<file path="src/rtl/mod_clock_scheduler_if.sv">
// Run-control and clock-enable bundle of the NES clock scheduler.
//   pause_req/step_req/run_req : one-cycle run-control request pulses (master -> slave)
//   ppu_ce/cpu_ce/apu_ce       : one-cycle subsystem enables (slave -> master)
//   baud_tick                  : free-running UART tick, unaffected by pause
//   paused                     : high while the console is halted
//   cpu_cycle_count            : number of cpu_ce pulses since reset, wrapping
interface mod_clock_scheduler_if;
    logic        pause_req;
    logic        step_req;
    logic        run_req;
    logic        ppu_ce;
    logic        cpu_ce;
    logic        apu_ce;
    logic        baud_tick;
    logic        paused;
    logic [15:0] cpu_cycle_count;

    modport master (
        output pause_req, step_req, run_req,
        input  ppu_ce, cpu_ce, apu_ce, baud_tick, paused, cpu_cycle_count
    );

    modport slave (
        input  pause_req, step_req, run_req,
        output ppu_ce, cpu_ce, apu_ce, baud_tick, paused, cpu_cycle_count
    );
endinterface

</file>
<file path="src/rtl/mod_clock_scheduler.sv">
// NES timing generator on the pixel clock. A phase accumulator produces the PPU enable;
// the CPU enable is every third PPU enable and the APU enable every second CPU enable.
// A separate accumulator produces the UART baud tick. Run control can halt the console
// on a CPU-cycle boundary, single-step one CPU cycle, and resume with phase intact.
//   clk_in_25_175_mhz : sole clock, rising edge
//   rst_n             : asynchronous active-low reset
//   sched             : slave side of mod_clock_scheduler_if (requests in, enables out)
module mod_clock_scheduler #(
    parameter int unsigned PPU_INC      = 13977,
    parameter int unsigned BAUD_INC     = 300,
    parameter int unsigned ACC_WIDTH    = 16,
    parameter bit          START_PAUSED = 1'b0
) (
    input  logic                 clk_in_25_175_mhz,
    input  logic                 rst_n,
    mod_clock_scheduler_if.slave sched
);
    localparam logic [ACC_WIDTH:0] PpuIncExt  = (ACC_WIDTH + 1)'(PPU_INC);
    localparam logic [ACC_WIDTH:0] BaudIncExt = (ACC_WIDTH + 1)'(BAUD_INC);

    typedef enum logic [1:0] {StRun, StDrain, StPaused, StStep} state_e;

    localparam state_e ResetState = START_PAUSED ? StPaused : StRun;

    state_e               state_q, state_d;
    logic [ACC_WIDTH-1:0] acc_ppu_q, acc_ppu_d;
    logic [ACC_WIDTH-1:0] acc_baud_q, acc_baud_d;
    logic [1:0]           cpu_div_q, cpu_div_d;
    logic                 apu_div_q, apu_div_d;
    logic [15:0]          count_q, count_d;
    logic                 ppu_ce_q, cpu_ce_q, apu_ce_q, baud_ce_q, paused_q;

    logic                 advance;
    logic [ACC_WIDTH:0]   ppu_sum, baud_sum;
    logic                 ppu_tick, cpu_tick, apu_tick, baud_tick;

    // Tick conditions, all from current state; the strobes themselves are registered.
    always_comb begin
        advance   = (state_q != StPaused);
        ppu_sum   = {1'b0, acc_ppu_q} + PpuIncExt;
        baud_sum  = {1'b0, acc_baud_q} + BaudIncExt;
        ppu_tick  = advance & ppu_sum[ACC_WIDTH];
        cpu_tick  = ppu_tick & (cpu_div_q == 2'd2);
        apu_tick  = cpu_tick & apu_div_q;
        baud_tick = baud_sum[ACC_WIDTH];
    end

    // Datapath next state; holding everything when !advance keeps the phase across a pause.
    always_comb begin
        acc_ppu_d  = advance ? ppu_sum[ACC_WIDTH-1:0] : acc_ppu_q;
        acc_baud_d = baud_sum[ACC_WIDTH-1:0];
        cpu_div_d  = cpu_div_q;
        if (ppu_tick) begin
            cpu_div_d = (cpu_div_q == 2'd2) ? 2'd0 : cpu_div_q + 2'd1;
        end
        apu_div_d = cpu_tick ? ~apu_div_q : apu_div_q;
        count_d   = count_q + {15'd0, cpu_tick};
    end

    // Run control. DRAIN and STEP both finish on the next CPU tick, so a halt always
    // lands on a CPU-cycle boundary. Requests outside their accepting state are dropped.
    always_comb begin
        state_d = state_q;
        unique case (state_q)
            StRun: begin
                if (sched.pause_req) begin
                    state_d = cpu_tick ? StPaused : StDrain;
                end
            end
            StDrain: begin
                if (cpu_tick) begin
                    state_d = StPaused;
                end
            end
            StPaused: begin
                if (sched.run_req) begin
                    state_d = StRun;
                end else if (sched.step_req) begin
                    state_d = StStep;
                end
            end
            StStep: begin
                if (cpu_tick) begin
                    state_d = StPaused;
                end
            end
            default: state_d = StRun;
        endcase
    end

    always_ff @(posedge clk_in_25_175_mhz or negedge rst_n) begin
        if (!rst_n) begin
            state_q    <= ResetState;
            acc_ppu_q  <= '0;
            acc_baud_q <= '0;
            cpu_div_q  <= 2'd0;
            apu_div_q  <= 1'b0;
            count_q    <= 16'd0;
            ppu_ce_q   <= 1'b0;
            cpu_ce_q   <= 1'b0;
            apu_ce_q   <= 1'b0;
            baud_ce_q  <= 1'b0;
            paused_q   <= START_PAUSED;
        end else begin
            state_q    <= state_d;
            acc_ppu_q  <= acc_ppu_d;
            acc_baud_q <= acc_baud_d;
            cpu_div_q  <= cpu_div_d;
            apu_div_q  <= apu_div_d;
            count_q    <= count_d;
            ppu_ce_q   <= ppu_tick;
            cpu_ce_q   <= cpu_tick;
            apu_ce_q   <= apu_tick;
            baud_ce_q  <= baud_tick;
            // Rises together with the final cpu_ce of a drain or step.
            paused_q   <= (state_d == StPaused);
        end
    end

    assign sched.ppu_ce          = ppu_ce_q;
    assign sched.cpu_ce          = cpu_ce_q;
    assign sched.apu_ce          = apu_ce_q;
    assign sched.baud_tick       = baud_ce_q;
    assign sched.paused          = paused_q;
    assign sched.cpu_cycle_count = count_q;
endmodule
</file>
<file path="src/flat_wrapper.sv">
// flat-port wrapper written by rule: the top's interface ports become plain ports
module mod_clock_scheduler_flat 
#(
    parameter int unsigned PPU_INC      = 13977,
    parameter int unsigned BAUD_INC     = 300,
    parameter int unsigned ACC_WIDTH    = 16,
    parameter bit          START_PAUSED = 1'b0
)
  (clk_in_25_175_mhz, rst_n, sched_pause_req, sched_step_req, sched_run_req, sched_ppu_ce, sched_cpu_ce, sched_apu_ce, sched_baud_tick, sched_paused, sched_cpu_cycle_count);
  mod_clock_scheduler_if sched_i ();
  input  logic clk_in_25_175_mhz;
  input  logic rst_n;
  input wire logic [$bits(sched_i.pause_req)-1:0] sched_pause_req;
  input wire logic [$bits(sched_i.step_req)-1:0] sched_step_req;
  input wire logic [$bits(sched_i.run_req)-1:0] sched_run_req;
  output wire logic [$bits(sched_i.ppu_ce)-1:0] sched_ppu_ce;
  output wire logic [$bits(sched_i.cpu_ce)-1:0] sched_cpu_ce;
  output wire logic [$bits(sched_i.apu_ce)-1:0] sched_apu_ce;
  output wire logic [$bits(sched_i.baud_tick)-1:0] sched_baud_tick;
  output wire logic [$bits(sched_i.paused)-1:0] sched_paused;
  output wire logic [$bits(sched_i.cpu_cycle_count)-1:0] sched_cpu_cycle_count;
  assign sched_i.pause_req = sched_pause_req;
  assign sched_i.step_req = sched_step_req;
  assign sched_i.run_req = sched_run_req;
  assign sched_ppu_ce = sched_i.ppu_ce;
  assign sched_cpu_ce = sched_i.cpu_ce;
  assign sched_apu_ce = sched_i.apu_ce;
  assign sched_baud_tick = sched_i.baud_tick;
  assign sched_paused = sched_i.paused;
  assign sched_cpu_cycle_count = sched_i.cpu_cycle_count;
  mod_clock_scheduler #(.PPU_INC(PPU_INC), .BAUD_INC(BAUD_INC), .ACC_WIDTH(ACC_WIDTH), .START_PAUSED(START_PAUSED)) u_core (.clk_in_25_175_mhz(clk_in_25_175_mhz), .rst_n(rst_n), .sched(sched_i));
endmodule
</file>
<file path="config.mk">
export PLATFORM = asap7
export DESIGN_NAME = mod_clock_scheduler_flat
export DESIGN_NICKNAME = d
export VERILOG_FILES = /design/src/rtl/mod_clock_scheduler_if.sv /design/src/rtl/mod_clock_scheduler.sv /design/src/flat_wrapper.sv
export SDC_FILE = /design/constraint.sdc
export NUM_CORES = 1
export LEC_CHECK = 0
export ABC_AREA = 0
export BUFFER_PORTS_ARGS = -buffer_cell BUFx4_ASAP7_75t_R
export CORE_AREA = 1 1 9.1 9.3
export CORNER = BC
export CTS_CLUSTER_DIAMETER = 8
export CTS_CLUSTER_SIZE = 20
export DETAILED_ROUTE_END_ITERATION = 12
export DIE_AREA = 0 0 10.1 10.3
export PLACE_DENSITY = 0.86
export SYNTH_ARGS = -nofsm -noshare
export SYNTH_HDL_FRONTEND = slang
export SYNTH_SLANG_ARGS = --single-unit
</file>
<file path="constraint.sdc">
# times in ps, capacitances in fF
create_clock -name clk_in_25_175_mhz -period 610 [get_ports clk_in_25_175_mhz]
set_input_delay 0 -clock clk_in_25_175_mhz [delete_from_list [all_inputs] [get_ports clk_in_25_175_mhz]]
set_output_delay 0 -clock clk_in_25_175_mhz [all_outputs]
set_load 2 [all_outputs]
</file>
==> impl_metrics.tcl, run 1 <==
set metrics [dict create \
    maxCapViolations 0 \
    crit_type "reg2reg" \
    nets 322 \
    hp-class "in2reg" \
    synth_area_um2 38.35 \
    vias 2261 \
    outcome "completed" \
    grt_pass1_vias 2125 \
    dieArea_um2 104.0 \
    ios 26 \
    cts_buffer_depth 2 \
    h-tree-depth 2 \
    final-max-slew-violation-count 0 \
    synth_common_cells "DFFASRHQNx1, INVx1, XNOR2x2" \
    tns_ps 0 \
    p_total_mw 0.4728 \
    drtIter0Drc 37 \
    clk_pin_slew_ps 34 \
    fin_crit_sh_pct 40.22 \
    ys_seq_elements 56 \
    worstPathMaxFanout 11 \
    cp-end-kind "flop" \
    yosys.area.top_type "DFFASRHQNx1" \
    cts_buffers 5 \
    final_cells 378 \
    yosysSeqAreaShare_pct 55.36 \
    cts_setup_buffers 0 \
    synth_flop_cell "DFFASRHQNx1" \
    routabilityCongestion 0.5416 \
    hpwlAfterDp_um 412.9 \
    coreArea_um2 65.17 \
    dpl.cell_count 359 \
    routed.top_layer "M5" \
    pre_cts_slack_ps 372.5 \
    clk_latency_ps 44 \
    cts.sinks 56 \
    areaGrowthSynthToFinish_pct 21.03 \
    drt_first_pass_iters 4 \
    setup_viol 0 \
    die_x_um 10.10 \
    leakagePower_nw 22.76 \
    placed_area_um2 44.89 \
    worst_pin_slew_ps 180.5 \
    worstPathArrival_ps 276 \
    drive_gt1_share_pct 34.59 \
    wl_m3_um 281 \
    rows 30 \
    hold_ws_ps 6.281 \
    portBuffers 25 \
    wl_m4_um 47 \
    synth_top_area_share_pct 55.36 \
    start_kind "flop" \
    drc 0 \
    finalHoldViolCount 0 \
    synthMostInstantiatedCell "DFFASRHQNx1" \
    async_flop_share_pct 100.0 \
    fin_ws_ps 364.7 \
    drt_wl_total_um 545 \
    grt_max_degree 57 \
    grt_pass1_wl_um 910 \
    fin_skew_ps 5.632 \
    fin_crit_ps 245.3 \
    cts_resized 0 \
    p_per_area_nw_per_um2 10190 \
    yosysUniqueCellTypes 28 \
    initial_core_util_pct 58.84 \
    cts-root-buf "BUFx2" \
    design_area_um2 46.41 \
    syn-instance-count 221 \
    grt_setup_unrepaired "false" \
    max_clock_freq_ghz 4.076 \
    die_y_um 10.30 \
    utilization_pct 71.21 \
    yosys_warnings 1 \
    synthTopCellsByArea "DFFASRHQNx1, XNOR2x2, XOR2x2" \
    vias_per_cell 5.981 \
    grt_use_total_pct 6.698 \
    ir_drop_mv 2.678 \
    routedLengthm2_um 193 \
    detail_route.wl_per_cell_um 1.442 \
    overflow 0 \
    antenna_left 0 \
    slew_headroom_pct 43.60 \
    required_ps 641 \
    syn_area_per_cell_um2 0.1735 \
    cts_tree "done" \
    antenna_cells 0 \
]
==> final timing paths <==
check	start	end	slack, ps	cells past startpoint
setup / recovery	u_core.acc_ppu_q[1]	u_core.sched.cpu_cycle_count[6]	365	6
hold / removal	sched_step_req	u_core.state_q[0]	6	5
setup reg to reg	u_core.acc_ppu_q[1]	u_core.sched.cpu_cycle_count[6]	365	6
hold reg to reg	u_core.acc_ppu_q[15]	u_core.acc_ppu_q[15]	40	1
max in group asynchronous	rst_n	u_core.acc_ppu_q[11]	557	3
min in group asynchronous	rst_n	u_core.sched.apu_ce	12	3
==> layout make-up <==
class	count	area, um2
clock buffers	6	0.5395
clock inverters	2	0.1750
fillers	283	18.76
inverters	33	1.443
multi-input cells	129	15.47
flip-flops and latches	56	21.23
well taps	60	1.750
tie cells	56	2.449
repair buffers	36	3.353
==> state kept, by name (all words and copies together), names as in the netlist <==
name,count
u_core.sched.ppu_ce,1
u_core.sched.baud_tick,1
u_core.state_q,2
u_core.sched.apu_ce,1
u_core.acc_ppu_q,16
u_core.sched.cpu_ce,1
u_core.cpu_div_q,2
u_core.apu_div_q,1
u_core.acc_baud_q,14
u_core.sched.paused,1
u_core.sched.cpu_cycle_count,16
==> cells by family after synthesis <==
logic type | Yosys count | synth area share [%]
other | 1 | 0.1141
flip-flops | 56 | 55.36
AND/OR/NAND/NOR | 62 | 16.01
XOR/XNOR | 40 | 16.84
AO/OA/AOI/OAI | 27 | 7.490
buffers and inverters | 35 | 4.183
==> layer usage <==
layer,global-route usage [%],vias up
M6,0,0
M7,0,-
M1,-,837
M2,15.02,1270
M4,1.672,24
M3,13.31,130
M5,2.940,0
==> critical path, cell delays in order (launching register included) <==
cell,delay [ps]
DFFASRHQNx1,54
OR3x1,30
AO221x2,33
OAI21x1,24
NAND2x1,30
OR5x1,38
XNOR2x2,22
==> placed cells by master (no fill, tap or decap), types with 3 or more instances in the layout <==
cell,count
DFFASRHQNx1,56
TIEHIx1,56
INVx1,33
XNOR2x2,27
BUFx4,25
BUFx2,16
AND2x2,15
AND3x1,13
AO21x1,11
XOR2x2,10
NOR2x1,6
OAI21x1,6
OR2x2,6
OR3x1,5
NAND2x1,5
OA21x2,4
OR4x1,3
XNOR2x1,3
OR5x1,3
==> power breakdown <==
part,switching [mW],total [mW],internal [mW]
registers,0.0330,0.198,0.165
logic,0.0854,0.211,0.126
clock network,0.0431,0.0641,0.0211
==> what timing repair did <==
action,CTS,global route
endpoints found under the setup margin,0,0
endpoints found under the hold margin,59,0
hold buffers,11,0
Power figures use the tool's default switching activity.
==> run 2: changes to the inputs <==
- CORE_AREA: 1 1 9.1 9.3 -> 1 1 9.7 9.9
- DIE_AREA: 0 0 10.1 10.3 -> 0 0 10.7 10.9
- PLACE_DENSITY: 0.86 -> 0.8
- clock period: 610 -> 200 ps (I/O delays scaled with it)
==> impl_metrics.tcl, run 2 (same netlist as run 1, synthesis figures left out) <==
set metrics [dict create \
    vias_per_cell 5.657 \
    fin_ws_ps -12.14 \
    h-tree-depth 2 \
    ff2ff_path_depth 6 \
    maxCapViolations 0 \
    antenna_left 0 \
    path_cells "OR3x1 -> AO221x2 -> OAI21x1 -> AND5x2 -> AND4x1 -> XNOR2x2" \
    vias 2342 \
    cp_top_family "simple AND/OR/NAND/NOR gates" \
    clk_pin_slew_ps 35 \
    slew_headroom_pct 41.06 \
    startpoint "u_core.acc_ppu_q[1]" \
    reg2reg_from "u_core.acc_ppu_q[1]" \
    cts_buffers 5 \
    dieArea_um2 116.6 \
    placed_area_um2 47.49 \
    drtIter0Drc 40 \
    worst_pin_slew_ps 188.6 \
    overflow 0 \
    worstPathArrival_ps 244 \
    worstPathMaxFanout 6 \
    ir_drop_mv 8.747 \
    grt_pass1_wl_um 938 \
    fin_crit_ps 212.1 \
    portBuffers 25 \
    grt_setup_unrepaired "true" \
    cp-end-kind "flop" \
    fin_skew_ps 4.825 \
    cp_num_buf_inv 0 \
    cts-root-buf "BUFx2" \
    design_area_um2 49.44 \
    start_kind "flop" \
    tns_ps -57.21 \
    ios 26 \
    p_per_area_nw_per_um2 31680 \
    critical_path_depth 6 \
    rows 32 \
    required_ps 231 \
    cts_buffer_depth 2 \
    finalHoldViolCount 0 \
    hp-class "in2reg" \
    cts.sinks 56 \
    drt_wl_total_um 559 \
    max_stage_delay_ps 48 \
    cts_tree "done" \
    clk_latency_ps 44 \
    cp_slowest_cell "DFFASRHQNx1" \
    outcome "finished, violations left" \
    detail_route.wl_per_cell_um 1.350 \
    die_y_um 10.90 \
    setup_viol 10 \
    final-max-slew-violation-count 0 \
    antenna_cells 0 \
    drive_gt1_share_pct 41.43 \
    grt_pass1_vias 2167 \
    violations "negative setup slack" \
    crit_type "reg2reg" \
    max_clock_freq_ghz 4.714 \
    hpwlAfterDp_um 420.1 \
    initial_core_util_pct 51.37 \
    drt_first_pass_iters 3 \
    drc 0 \
    grt_max_degree 57 \
    final_cell_mix "DFFASRHQNx1, TIEHIx1, BUFx3, INVx1, XNOR2x2" \
    leakagePower_nw 26.01 \
    routabilityCongestion 0.5277 \
    fin_crit_sh_pct 106.1 \
    areaGrowthSynthToFinish_pct 28.94 \
    coreArea_um2 74.65 \
    ff2ff_setup_slack_ps -12 \
    utilization_pct 66.23 \
    die_x_um 10.70 \
    hold_ws_ps 6.819 \
    crit_end "u_core.sched.cpu_cycle_count[13]" \
    reg2reg_to "u_core.sched.cpu_cycle_count[13]" \
    nets 354 \
    grt_use_total_pct 6.102 \
]
-- run 2: per-layer routing --
layer	track usage (%)	routed length, um	vias up
M3	12.42	297	108
M6	0	0	0
M4	2.020	43	25
M1	-	-	903
M2	13.50	201	1306
M5	1.946	16	0
M7	0	0	-
-- run 2: repair_timing --
item | in CTS | in global routing
endpoints found under the hold margin | 59 | 1
endpoints found under the setup margin | 14 | 26
hold buffers | 9 | 1
pin swaps | 1 | 4
resized for setup | 1 | 1
setup buffers | 3 | 2
-- run 2: where the power goes --
part | leakage, nW | switching (mW) | total (mW) | internal [mW]
sequential | 6.33 | 0.0754 | 0.578 | 0.502
clock | 0.500 | 0.134 | 0.198 | 0.0649
combinational | 19.2 | 0.305 | 0.790 | 0.485
-- run 2: layout make-up --
class / count / area, um2
tie: 56 / 2.449
multi-input combinational: 129 / 15.56
sequential: 56 / 21.23
fill: 326 / 25.21
clock inverter: 2 / 0.1750
tap: 64 / 1.866
clock buffer: 6 / 0.5395
timing repair buffer: 68 / 6.167
inverter: 33 / 1.458
-- run 2: through the flow --
| stage | power, mW | instances | setup slack (ps) |
|---|---|---|---|
| finish | 1.566 | 414 | -12.14 |
| global route | 1.616 | 414 | -17.55 |
| CTS | 1.550 | 411 | -11.40 |
| detailed placement | 1.342 | 391 | -5.947 |
| global placement | 1.328 | 391 | -2.855 |
| floorplan | 1.155 | 276 | -19.11 |
-- run 2: worst reg2reg max path: stages, from the launching register on --
cell and delay, ps:
DFFASRHQNx1 48, OR3x1 25, AO221x2 28, OAI21x1 18, AND5x2 33, AND4x1 26, XNOR2x2 22
-- run 2: how the worst min path moves through the flow --
stage / end / depth (start not counted) / start / slack, ps
floorplan: u_core.acc_baud_q[10] / 0 / rst_n / -17
global placement: u_core.sched.cpu_cycle_count[7] / 1 / rst_n / 21
global route: u_core.state_q[0] / 5 / sched_step_req / 5
finish: u_core.state_q[0] / 5 / sched_step_req / 7
CTS: u_core.state_q[1] / 4 / sched_pause_req / 0.5
detailed placement: u_core.sched.cpu_cycle_count[5] / 1 / rst_n / 21
==> run 3: changes to the inputs <==
- CORE_AREA: 1 1 9.7 9.9 -> 1 1 9.3 10.3
- DIE_AREA: 0 0 10.7 10.9 -> 0 0 10.3 11.3
==> impl_metrics.tcl, run 3 (same netlist as run 1, synthesis figures left out) <==
set metrics [dict create \
    ff2ff_setup_slack_ps -9 \
    pre_cts_slack_ps -8.876 \
    nets 353 \
    violations "negative setup slack" \
    hp-class "in2reg" \
    path_cells "OR3x1 -> AO221x2 -> OAI21x1 -> AND5x2 -> AND4x1 -> XNOR2x2" \
    fin_skew_ps 4.705 \
    worstPathArrival_ps 241 \
    rows 34 \
    hold_ws_ps 3.076 \
    die_x_um 10.30 \
    grt_max_degree 57 \
    holdPathEnd "u_core.state_q[1]" \
    cts-root-buf "BUFx2" \
    initial_core_util_pct 50.56 \
    clk_pin_slew_ps 35 \
    crit_type "reg2reg" \
    final_cell_mix "DFFASRHQNx1, TIEHIx1, INVx1, BUFx3, XNOR2x2" \
    cts_buffer_depth 2 \
    n_fill_cell 348 \
    hold_start "sched_pause_req" \
    required_ps 232 \
    grt_pass1_wl_um 969 \
    h-tree-depth 2 \
    drt_wl_total_um 562 \
    max_stage_delay_ps 48 \
    fin_crit_ps 209.4 \
    drtIter0Drc 41 \
    ff2ff_path_depth 6 \
    ios 26 \
    reg2reg_from "u_core.acc_ppu_q[2]" \
    grt_setup_unrepaired "true" \
    final_cells 417 \
    worstPathMaxFanout 6 \
    finalHoldViolCount 0 \
    tns_ps -54.39 \
    vias_per_cell 5.753 \
    areaGrowthSynthToFinish_pct 29.20 \
    maxCapViolations 0 \
    start_kind "flop" \
    overflow 0 \
    drc 0 \
    slew_headroom_pct 41.07 \
    detail_route.wl_per_cell_um 1.348 \
    final-max-slew-violation-count 0 \
    cp_slowest_cell "DFFASRHQNx1" \
    cts_tree "done" \
    portBuffers 25 \
    coreArea_um2 75.85 \
    cts.sinks 56 \
    drive_gt1_share_pct 41.26 \
    vias 2399 \
    ir_drop_mv 8.616 \
    max_clock_freq_ghz 4.775 \
    worst_pin_slew_ps 188.6 \
    grt_use_total_pct 6.329 \
    drt_first_pass_iters 2 \
    hpwlAfterDp_um 418.6 \
    clk_latency_ps 44 \
    grt_pass1_vias 2295 \
    reg2reg_to "u_core.sched.cpu_cycle_count[13]" \
    routabilityCongestion 0.5562 \
    dieArea_um2 116.4 \
    fin_crit_sh_pct 104.7 \
    setup_viol 14 \
    antenna_left 0 \
    cp-end-kind "flop" \
    die_y_um 11.30 \
    fin_ws_ps -9.407 \
    cts_buffers 5 \
    hold_depth 4 \
    outcome "finished, violations left" \
    p_per_area_nw_per_um2 31450 \
    leakagePower_nw 26.12 \
    antenna_cells 0 \
    dpl.cell_count 396 \
]
-- run 3: cell count changes in the layout (fill, tap and decap cells not counted) --
cell / change
BUFx3: -1
BUFx6f: +1
INVx2: -1
INVx4: +1
INVx5: -1
-- run 3: worst max-delay path, delay by kind of cell, from the launching register on --
family                    cells  cell delay (ps)
DFF                           1               48
and+or+nand+nor               3               82
xor gates and xnor gates      1               21
AOI/OAI and AO/OA             2               45
-- run 3: where the power goes --
group          internal [mW]  leakage [nW]  switching [mW]  total [mW]
sequential             0.502          6.33          0.0754       0.578
combinational          0.477          19.3           0.304       0.781
clock                 0.0669         0.478           0.132       0.199
-- run 3: cell type report --
class                      instances  area, um2  share of cell area (%)
clock buffer                       7     0.6124                   1.236
clock inverter                     1    0.08748                  0.1766
inverter                          33      1.473                   2.972
multi-input combinational        129      15.56                   31.40
sequential                        56      21.23                   42.85
tap                               68      1.983                   4.002
tie                               56      2.449                   4.944
timing repair buffer              67      6.153                   12.42
-- run 3: timing repair --
item | CTS | global route
setup buffers | 4 | 0
resized for setup | 1 | 3
hold buffers | 9 | 0
hold endpoints to repair | 59 | 0
endpoints found under the setup margin | 20 | 26
pin swaps | 10 | 7
-- run 3: through the flow --
stage | area [um2] | util (%) | total power, mW
5_1_grt | 49.54 | 65.32 | 1.601
2_1_floorplan | 40.84 | - | 1.155
4_1_cts | 49.41 | 65.15 | 1.551
6_report | 49.54 | 65.32 | 1.558
3_5_place_dp | 47.69 | 62.88 | 1.341
3_3_place_gp | 47.69 | 62.88 | 1.327
-- run 3: routing by layer --
layer	vias to the layer above	track usage (%)	routed length (um)	part of all wire, %
M4	23	1.574	38	6.8
M2	1353	13.34	207	37
M7	-	0	0	0
M6	0	0	0	0
M3	122	13.47	293	52
M1	901	-	-	-
M5	0	2.616	22	3.9
-- run 3: how the worst max path moves through the flow --
stage / from / end / slack, ps
6_report: u_core.acc_ppu_q[2] / u_core.sched.cpu_cycle_count[13] / -9
5_1_grt: u_core.acc_ppu_q[2] / u_core.sched.cpu_cycle_count[6] / -14
4_1_cts: u_core.acc_ppu_q[0] / u_core.sched.cpu_cycle_count[13] / -10
3_5_place_dp: u_core.acc_ppu_q[0] / u_core.sched.cpu_cycle_count[13] / -9
3_3_place_gp: u_core.acc_ppu_q[0] / u_core.sched.cpu_cycle_count[14] / -7
2_1_floorplan: u_core.acc_baud_q[2] / u_core.acc_baud_q[15] / -19
